## src/rtl/hilo_pkg.sv

```systemverilog
// Shared types and constants for the HI/LO register unit.
// Used by hilo_unit and lat_counter.
package hilo_pkg;

    localparam int unsigned MUL_LAT_DEF = 4;
    localparam int unsigned DIV_LAT_DEF = 32;
    localparam int unsigned CNT_W       = 6;

    typedef enum logic [0:0] {
        IDLE = 1'b0,
        BUSY = 1'b1
    } hilo_state_t;

endpackage

```

## src/rtl/hilo_unit_lat_counter.sv

```systemverilog
// Loadable down-counter with a zero flag that times an in-flight HI/LO operation.
// Present only when HILO_LATENCY_EN is defined.
`ifdef HILO_LATENCY_EN
module lat_counter
    import hilo_pkg::*;
#(
    parameter int unsigned W = CNT_W
) (
    input  logic         clk,
    input  logic         rst,
    input  logic         load,
    input  logic [W-1:0] load_val,
    input  logic         dec,
    output logic         zero
);

    logic [W-1:0] cnt;

    always_ff @(posedge clk) begin
        if (rst) begin
            cnt <= '0;
        end else if (load) begin
            cnt <= load_val;
        end else if (dec) begin
            cnt <= cnt - W'(1);
        end
    end

    assign zero = (cnt == '0);

endmodule
`endif

```

## src/rtl/hilo_unit.sv

```systemverilog
// HI/LO register unit: captures ALU multiply/divide results and serves mthi/mtlo/mfhi/mflo.
// Macro HILO_LATENCY_EN: when defined, results commit after MUL_LAT/DIV_LAT busy cycles.
module hilo_unit
    import hilo_pkg::*;
#(
    parameter int MUL_LAT = MUL_LAT_DEF,
    parameter int DIV_LAT = DIV_LAT_DEF
) (
    input  logic        clk,
    input  logic        rst,
    input  logic        start_mul,
    input  logic        start_div,
    input  logic [31:0] alu_r1,
    input  logic [31:0] alu_r2,
    input  logic        mthi,
    input  logic        mtlo,
    input  logic [31:0] wdata,
    input  logic        rd_hi,
    input  logic        rd_lo,
    output logic [31:0] rdata,
    output logic        busy,
    output logic        stall
);

    if (MUL_LAT < 1 || MUL_LAT > 63 || DIV_LAT < 1 || DIV_LAT > 63) begin : g_bad_lat
        $error("hilo_unit: MUL_LAT and DIV_LAT must lie in 1..63");
    end

    logic [31:0] hi;
    logic [31:0] lo;
    logic        start_any;

    assign start_any = start_mul | start_div;

`ifdef HILO_LATENCY_EN
    hilo_state_t      state;
    logic [31:0]      pending_hi;
    logic [31:0]      pending_lo;
    logic             cnt_zero;
    logic             cnt_load;
    logic             cnt_dec;
    logic [CNT_W-1:0] cnt_load_val;

    assign busy  = (state == BUSY);
    assign stall = busy & (rd_hi | rd_lo | mthi | mtlo | start_mul | start_div);

    // Counter is loaded with LAT-1 so busy spans exactly LAT cycles.
    assign cnt_load     = (state == IDLE) & start_any;
    assign cnt_load_val = start_mul ? CNT_W'(MUL_LAT - 1) : CNT_W'(DIV_LAT - 1);
    assign cnt_dec      = busy & ~cnt_zero;

    lat_counter #(
        .W (CNT_W)
    ) u_lat_counter (
        .clk      (clk),
        .rst      (rst),
        .load     (cnt_load),
        .load_val (cnt_load_val),
        .dec      (cnt_dec),
        .zero     (cnt_zero)
    );

    always_ff @(posedge clk) begin
        if (rst) begin
            state      <= IDLE;
            hi         <= '0;
            lo         <= '0;
            pending_hi <= '0;
            pending_lo <= '0;
        end else begin
            case (state)
                IDLE: begin
                    if (mthi) hi <= wdata;
                    if (mtlo) lo <= wdata;
                    if (start_any) begin
                        pending_hi <= alu_r2;
                        pending_lo <= alu_r1;
                        state      <= BUSY;
                    end
                end
                BUSY: begin
                    if (cnt_zero) begin
                        hi    <= pending_hi;
                        lo    <= pending_lo;
                        state <= IDLE;
                    end
                end
                default: state <= IDLE;
            endcase
        end
    end
`else
    assign busy  = 1'b0;
    assign stall = 1'b0;

    // Without latency the start result lands on the same edge, so it overrides mthi/mtlo.
    always_ff @(posedge clk) begin
        if (rst) begin
            hi <= '0;
            lo <= '0;
        end else if (start_any) begin
            hi <= alu_r2;
            lo <= alu_r1;
        end else begin
            if (mthi) hi <= wdata;
            if (mtlo) lo <= wdata;
        end
    end
`endif

    always_comb begin
        rdata = '0;
        if (rd_hi) begin
            rdata = hi;
        end else if (rd_lo) begin
            rdata = lo;
        end
    end

endmodule

```

## config.mk

```make
export PLATFORM = asap7
export DESIGN_NAME = hilo_unit
export DESIGN_NICKNAME = d
export VERILOG_FILES = /design/src/rtl/hilo_pkg.sv /design/src/rtl/hilo_unit_lat_counter.sv /design/src/rtl/hilo_unit.sv
export SDC_FILE = /design/constraint.sdc
export NUM_CORES = 1
export LEC_CHECK = 0
export BUFFER_PORTS_ARGS = -buffer_cell BUFx2_ASAP7_75t_R
export CAP_MARGIN = 40
export CORE_MARGIN = 2.5
export CORE_UTILIZATION = 49
export CORNER = TC
export CTS_BUF_LIST = BUFx8_ASAP7_75t_R
export DETAILED_ROUTE_END_ITERATION = 10
export GPL_ROUTABILITY_DRIVEN = 1
export GPL_TIMING_DRIVEN = 0
export PLACE_DENSITY = 0.8
export SETUP_SLACK_MARGIN = 2.0
export SYNTH_ARGS = -nofsm -noshare
export SYNTH_HDL_FRONTEND = slang
export SYNTH_SLANG_ARGS = --single-unit
```

## constraint.sdc

```tcl
# times in ps, capacitances in fF
create_clock -name clk -period 120 [get_ports clk]
set_input_delay 12 -clock clk [delete_from_list [all_inputs] [get_ports clk]]
set_output_delay 12 -clock clk [all_outputs]
set_load 2 [all_outputs]
```

==> impl_metrics.ini, run 1 <==
[status]
status = complete, but fails checks
violations = negative setup slack

[clocking]
cts_buffers = 9
clk_latency_ps = 53
ctsHtreeMaxLevel = 3
cts_root_buffer = BUFx8
clk_pin_slew_worst_paths_ps = 15
cts_tree = done
clockBufferDepth = 2
cts_num_sinks = 64

[cells_and_area]
final_cells = 768
area_growth_pct = 39.4
utilization_pct = 70.8
drive_gt1_share_pct = 52.8
final_nets = 789
fill_cells = 569
antenna_cells = 0

[pwr]
power_density_nw_per_um2 = 21700
p_leak_nw = 66.6
peakVddDrop_mv = 15.9
power_w = 0.00175

[sta]
hold_viol = 0
setup_ws_ps = -70.0
relSlewSlack_pct = 80.6
rsz0062_at_grt = true
finalClockSkew_ps = 0
tightest_slew_ps = 62.0
drv_slew = 0
setup_tns_ps = -2175
post-route-min-period_ps = 190
fmax_mhz = 5260
setup_viol_count_final = 67
fin_crit_sh_pct = 158

[logic_synthesis]
async_flop_share_pct = 0
synth_ff_type = DFFHQNx1
yosys.area_share.simple_pct = 14.9
synthAdderAreaFrac_pct = 0
ys_seq_area_share_pct = 32.3
synth_comb_area_leader = compound AO/OA/AOI/OAI gates
yosysWarnings = 1
synth_compound_area_share_pct = 38.8
yosysTopAreaCell = DFFHQNx1
synth.area.top_cells = DFFHQNx1, AOI211x1, OA211x2, NAND2x1, OAI21x1
syn_area_um2 = 57.8
synth-seq-cells = 64
synthXorXnorAreaFrac_pct = 0
netlist_top_cells_count = INVx1, AOI211x1, DFFHQNx1, NAND2x1, OA211x2
avgSynthCellArea_um2 = 0.133
synthDistinctLibCells = 15
syn_inst = 434
synth_most_common_cell = INVx1
synth_top_area_share_pct = 32.3

[setup_path]
cp-end-kind = output pin
worstSetupStartpointType = flop
path_class = flop to output pin
path_max_fanout = 2
required_ps = 108
worstPathArrival_ps = 178

[detailed_routing]
dr.pass1.iters = 4
vias = 5185
finalWirelength_um = 1760
wl_per_cell_um = 2.30
post-route-drc-count = 0
first_iter_violations = 111
antenna_left = 0
viasPerCell = 6.75

[flow_run]
maxCapViolations = 0

[grt]
busiest_layer = M3
first_global_vias = 5122
grt_pass1_wl_um = 2660
use_m2_pct = 15.2
grt_max_degree = 11
m4_usage_pct = 5.24
track_usage_pct = 8.45
m3_usage_pct = 16.8
grt_overflow = 0

[place]
hpwl_um = 1270
place_congestion = 0.532
dp_cells = 645
numPortBuffers = 132

[worst_hold_path]
hold_class = input port to flop

[floorplanning]
core-area_um2 = 114
num_rows = 39
die_width_um = 15.9
fp.dieArea_um2 = 251
initial_utilization_pct = 50.8
num_io_pins = 138
dieHeight_um = 15.9
-- per-stage QoR --
step	setup slack (ps)	instance area (um2)	hold slack (ps)
after floorplan	-5.59	58.0	22.0
after global placement	-45.9	69.9	39.9
after detailed placement	-46.7	69.9	40.4
after CTS	-67.1	80.1	0.0739
after global routing	-77.5	80.5	0.163
final	-70.0	80.5	0.598
-- flip-flops by register name, summed over array words and instances, names as in the netlist --
name / count
hi: 32
lo: 32
-- area by class of cell --
| cell class | instances | area [um2] | share of cell area [%] |
|---|---|---|---|
| Buffer | 45 | 5.31 | 6.59 |
| Inverter | 66 | 2.89 | 3.58 |
| Sequential cell | 64 | 18.7 | 23.2 |
| Timing Repair Buffer | 239 | 18.0 | 22.3 |
| Tie cell | 2 | 0.0875 | 0.109 |
| Clock inverter | 4 | 0.233 | 0.290 |
| Multi-Input combinational cell | 258 | 31.0 | 38.5 |
| Clock buffer | 12 | 2.10 | 2.61 |
| Tap cell | 78 | 2.27 | 2.82 |
-- layer usage --
| layer | vias up | routed length, um | part of all wire [%] |
|---|---|---|---|
| M2 | 2705 | 549 | 31 |
| M7 | - | 0 | 0 |
| M4 | 93 | 238 | 13 |
| M3 | 374 | 825 | 47 |
| M5 | 0 | 150 | 8.5 |
| M6 | 0 | 0 | 0 |
| M1 | 2013 | - | - |
-- worst paths after layout --
kind                                           from             endpoint  slack [ps]  cells past startpoint
worst max-delay path            lo[28]$_SDFFE_PP0P_            rdata[28]         -70                      3
worst max register to register  lo[10]$_SDFFE_PP0P_  lo[10]$_SDFFE_PP0P_         -16                      3
worst min register to register  lo[31]$_SDFFE_PP0P_  lo[31]$_SDFFE_PP0P_          75                      2
worst min-delay path                     alu_r2[16]  hi[16]$_SDFFE_PP0P_         0.6                      4
-- worst max-delay path, cell delays in order, from the launching register on --
cell and delay (ps):
DFFHQNx1 55, OR3x1 35, OAI21x1 10, BUFx3 23
-- cell families after synthesis --
| logic type | after synthesis |
|---|---|
| AOI/OAI and AO/OA | 160 |
| buffers and inverters | 111 |
| and+or+nand+nor | 98 |
| DFF | 64 |
| other | 1 |
-- power breakdown --
group          switching, W  leakage [nW]  internal (W)
Sequential        0.0000289          14.6      0.000678
Clock              0.000242          3.07      0.000346
Combinational      0.000216          48.9      0.000238
-- placed cells by master (no fill, tap or decap) --
cell type,instances
AOI211x1,64
BUFx12f,8
BUFx2,220
BUFx3,49
BUFx4f,6
BUFx6f,1
BUFx8,12
DFFHQNx1,64
INVx1,68
INVx3,2
NAND2x1,64
NOR2x2,1
OA211x2,64
OAI21x1,32
OR2x2,1
OR3x1,32
TIELOx1,2
-- repair_timing --
| action | in CTS | in global routing |
|---|---|---|
| pin swaps | 11 | 9 |
| endpoints found under the hold margin | 64 | 3 |
| setup buffers | 3 | 3 |
| hold buffers | 99 | 3 |
| setup endpoints to repair | 64 | 94 |
| gates resized for setup | 32 | 0 |
No activity file was read; power rests on OpenSTA's default activity.
==> run 2, diff against run 1 <==
BUFFER_PORTS_ARGS = -buffer_cell BUFx4_ASAP7_75t_R   (was -buffer_cell BUFx2_ASAP7_75t_R)
CORE_UTILIZATION = 54   (was 49)
PLACE_DENSITY = 0.84   (was 0.8)
clock period = 179 ps   (was 120 ps; I/O delays follow)
==> impl_metrics.ini, run 2 (same netlist as run 1, synthesis figures left out) <==
[pwr]
p_int_w = 0.000893
peakVddDrop_mv = 8.04
power_density_nw_per_um2 = 14900
swShare_pct = 26.6
clkPwrFrac_pct = 35.1
p_leak_nw = 70.6
combPwrFrac_pct = 25.9
sequentialPowerShare_pct = 39.0
p_sw_w = 0.000323

[setup_path]
worstSetupStartpointType = flop
reg2reg_depth = 3
worstPathArrival_ps = 177
required_ps = 161
cp_num_buf_inv = 1
path_max_fanout = 2
crit_family = flip-flops
worst-path-stages = 3
cp-end-kind = output pin
slowest_delay_ps = 53
cp_cell_sequence = OR3x1, OAI21x1, BUFx4f
cpMaxStageDelayCell = DFFHQNx1
path_class = flop to output pin

[cells_and_area]
drive_gt1_share_pct = 50.1
final_nets = 748
antenna_cells = 0
final_cells = 723
layout_commonest_cell = BUFx4
multi_input_area_um2 = 31.0
fill_cells = 467
area_growth_pct = 41.0
top_regs = hi: 32 flops, lo: 32 flops
utilization_pct = 79.4
seq_area_um2 = 18.7
mostFrequentLayoutCells = BUFx4, BUFx2, INVx1
fin_area_um2 = 81.4

[sta]
setup_ws_ps = -15.9
whs_ps = 1.11
fmax_mhz = 5130
fin_crit_sh_pct = 109
setup_viol_count_final = 32
tightest_slew_ps = 62.3
relSlewSlack_pct = 80.5
finalClockSkew_ps = 0
post-route-min-period_ps = 195
hold_viol = 0
rsz0062_at_grt = true
drv_slew = 0

[detailed_routing]
post-route-drc-count = 0
first_iter_violations = 150
viasPerCell = 6.84
drt-m2-wl_um = 548
antenna_left = 0
finalWirelength_um = 1670
m3WireLength_um = 714
vias = 4947
dr.pass1.iters = 4
wl_per_cell_um = 2.31
wl_m4_um = 250

[worst_hold_path]
hold_class = input port to flop
hold_depth = 3

[grt]
first_global_vias = 4800
track_usage_pct = 8.57
grt_overflow = 0
grt_max_degree = 11
grt_pass1_wl_um = 2540

[place]
dp_cells = 641
hpwl_um = 1250
numPortBuffers = 132
dpl_cell_area_um2 = 73.4
pre_cts_slack_ps = -8.06
place_congestion = 0.541

[floorplanning]
initial_utilization_pct = 56.4
core-area_um2 = 102
die_width_um = 15.3
fp.dieArea_um2 = 235
num_io_pins = 138
dieHeight_um = 15.3
num_rows = 37

[status]
violations = negative setup slack
status = complete, but fails checks

[clocking]
clk_pin_slew_worst_paths_ps = 16
cts_tree = done
clockBufferDepth = 2
ctsHtreeMaxLevel = 3
clk_latency_ps = 53
cts_num_sinks = 64
cts_buffers = 9
cts_root_buffer = BUFx8

[flow_run]
maxCapViolations = 0
## run 2: final timing paths
check / end / from / slack [ps]
setup / recovery: rdata[15] / lo[15]$_SDFFE_PP0P_ / -16
setup reg to reg: hi[25]$_SDFFE_PP0P_ / hi[25]$_SDFFE_PP0P_ / 41
hold / removal: hi[12]$_SDFFE_PP0P_ / alu_r2[12] / 1
hold reg to reg: lo[8]$_SDFFE_PP0P_ / lo[8]$_SDFFE_PP0P_ / 75
## run 2: cell type report
| type | count | share of cell area, % |
|---|---|---|
| Multi-Input combinational cell | 258 | 38.1 |
| Clock buffer | 14 | 3.01 |
| Buffer | 45 | 6.32 |
| Inverter | 66 | 3.55 |
| Tap cell | 74 | 2.65 |
| Tie cell | 2 | 0.107 |
| Timing Repair Buffer | 198 | 23.2 |
| Sequential cell | 64 | 22.9 |
| Clock inverter | 2 | 0.143 |
## run 2: worst reg2reg max path: stages (launching register included)
cell      delay, ps
DFFHQNx1         56
OA211x2          36
AOI211x1         15
BUFx2            22
## run 2: power groups by stage
stage	Sequential (W)	Combinational (W)	Clock, W
after CTS	0.000473	0.000314	0.000428
after global routing	0.000475	0.000329	0.000440
after global placement	0.000484	0.000282	0
after detailed placement	0.000485	0.000284	0
final	0.000474	0.000315	0.000427
after floorplan	0.000483	0.000169	0
## run 2: through the flow
stage | TNS, ps | power (W)
after CTS | -434 | 0.00122
after floorplan | 0 | 0.000652
final | -377 | 0.00122
after global placement | -177 | 0.000767
after global routing | -555 | 0.00124
after detailed placement | -200 | 0.000769
## run 2: metal layers
metal,vias to the layer above,global-route usage (%),part of all wire [%]
M1,1931,-,-
M2,2524,16.9,33
M3,394,15.3,43
M4,94,4.97,15
M5,2,5.25,9.5
M6,2,0,0
M7,-,0,0
## run 2: what timing repair did
action                                 4_1_cts  5_1_grt
hold buffers                                64        0
setup endpoints to repair                   32       32
setup buffers                                0        2
gates cloned                                 0        0
resized for setup                           35        1
pin swaps                                   32       30
endpoints found under the hold margin       63        0
==> run 3, diff against run 2 <==
ABC_AREA = 0   (was unset)
CORE_MARGIN = unset   (was 2.5)
==> impl_metrics.ini, run 3 (same netlist as run 1, synthesis figures left out) <==
[cells_and_area]
layout_commonest_cell = BUFx4
area_growth_pct = 39.6
final_nets = 745
antenna_cells = 0
seq_area_um2 = 18.7
drive_gt1_share_pct = 49.6
fill_cells = 496
mostFrequentLayoutCells = BUFx4, BUFx2, INVx1
multi_input_area_um2 = 31.0
fin_area_um2 = 80.6
top_regs = hi: 32 flops, lo: 32 flops

[setup_path]
reg2reg_from = hi[26]$_SDFFE_PP0P_
path_max_fanout = 2
cpMaxStageDelayCell = DFFHQNx1
worstSetupStartpointType = flop
reg2reg_depth = 3
r2r_setup_slack_ps = 41
cp-end-kind = output pin
r2r_end = hi[26]$_SDFFE_PP0P_
worstPathArrival_ps = 174
startpoint = lo[5]$_SDFFE_PP0P_
slowest_delay_ps = 52
required_ps = 161
cp_cell_sequence = OR3x1, OAI21x1, BUFx4f
endpoint = rdata[5]
path_class = flop to output pin

[place]
pre_cts_slack_ps = -8.46
place_congestion = 0.552
numPortBuffers = 132
hpwl_um = 1040
dpl_cell_area_um2 = 73.5

[clocking]
cts_root_buffer = BUFx8
cts_buffers = 9
cts_tree = done
clk_pin_slew_worst_paths_ps = 14
ctsHtreeMaxLevel = 3
clk_latency_ps = 52
clockBufferDepth = 2
cts_num_sinks = 64

[pwr]
clkPwrFrac_pct = 31.0
combPwrFrac_pct = 27.4
power_w = 0.00114
p_int_w = 0.000821
peakVddDrop_mv = 6.97
p_leak_nw = 69.2
power_density_nw_per_um2 = 14100
sequentialPowerShare_pct = 41.6
p_sw_w = 0.000316
swShare_pct = 27.8

[sta]
hold_viol = 0
whs_ps = 0.639
fin_crit_sh_pct = 107
relSlewSlack_pct = 80.4
tightest_slew_ps = 62.8
rsz0062_at_grt = true
fmax_mhz = 5220
post-route-min-period_ps = 192
setup_viol_count_final = 32
setup_tns_ps = -326
drv_slew = 0
finalClockSkew_ps = 0
setup_ws_ps = -12.6

[detailed_routing]
wl_per_cell_um = 2.02
viasPerCell = 6.73
finalWirelength_um = 1460
antenna_left = 0
dr.pass1.iters = 4
post-route-drc-count = 0
first_iter_violations = 88
vias = 4853

[flow_run]
maxCapViolations = 0

[grt]
grt_max_degree = 11
grt_pass1_wl_um = 2310
grt_overflow = 0
first_global_vias = 4911
track_usage_pct = 11.9

[worst_hold_path]
hold_class = input port to flop

[floorplanning]
die_width_um = 12.3
fp.dieArea_um2 = 152
initial_utilization_pct = 54.6
num_rows = 38
dieHeight_um = 12.3
core-area_um2 = 106
num_io_pins = 138

[status]
violations = negative setup slack
status = complete, but fails checks
-- run 3: cell type report --
type	instances	area share, %
tie cells	2	0.109
clock inverters	5	0.362
well taps	76	2.75
plain buffers	45	6.38
multi-input cells	258	38.5
inverters	66	3.58
flip-flops and latches	64	23.2
repair buffers	195	23.0
clock buffers	10	2.17
-- run 3: layer usage --
layer | wire length [um] | up-vias | share of wire, % | track usage, %
M5 | 77 | 0 | 5.3 | 4.35
M2 | 505 | 2536 | 35 | 24.8
M1 | - | 1924 | - | -
M6 | 0 | 0 | 0 | 0
M3 | 719 | 309 | 49 | 24.9
M7 | 0 | - | 0 | 0
M4 | 157 | 84 | 11 | 4.07
-- run 3: worst max-delay path, delay by kind of cell, from the launching register on --
kind            cells  cell delay [ps]
flops               1               52
compound gates      1               12
simple gates        1               34
buf+inv             1               23
-- run 3: timing repair --
action | 4_1_cts | 5_1_grt
hold buffers | 60 | 2
endpoints found under the hold margin | 60 | 2
pin swaps | 32 | 32
endpoints found under the setup margin | 32 | 32
gates resized for setup | 32 | 0
setup buffers | 1 | 0
-- run 3: how the worst min path moves through the flow --
stage,slack [ps],to,depth (start not counted),start
6_report,0.6,lo[5]$_SDFFE_PP0P_,3,alu_r1[5]
4_1_cts,0.02,lo[5]$_SDFFE_PP0P_,3,alu_r1[5]
3_5_place_dp,51,hi[26]$_SDFFE_PP0P_,2,rst
5_1_grt,0.2,lo[5]$_SDFFE_PP0P_,3,alu_r1[5]
3_3_place_gp,51,hi[24]$_SDFFE_PP0P_,2,rst
2_1_floorplan,28,hi[24]$_SDFFE_PP0P_,2,alu_r2[24]
-- run 3: power by group through the flow --
stage | logic [W] | registers, W | clock network, W
final | 0.000311 | 0.000473 | 0.000352
after global routing | 0.000325 | 0.000475 | 0.000367
after CTS | 0.000311 | 0.000473 | 0.000353
after detailed placement | 0.000283 | 0.000485 | 0
after global placement | 0.000281 | 0.000484 | 0
after floorplan | 0.000169 | 0.000483 | 0
-- run 3: stage by stage --
| step | instances | utilization, % |
|---|---|---|
| after global routing | 721 | 76.2 |
| after CTS | 719 | 76.0 |
| after floorplan | 435 | - |
| final | 721 | 76.2 |
| after detailed placement | 643 | 69.5 |
| after global placement | 643 | 69.5 |
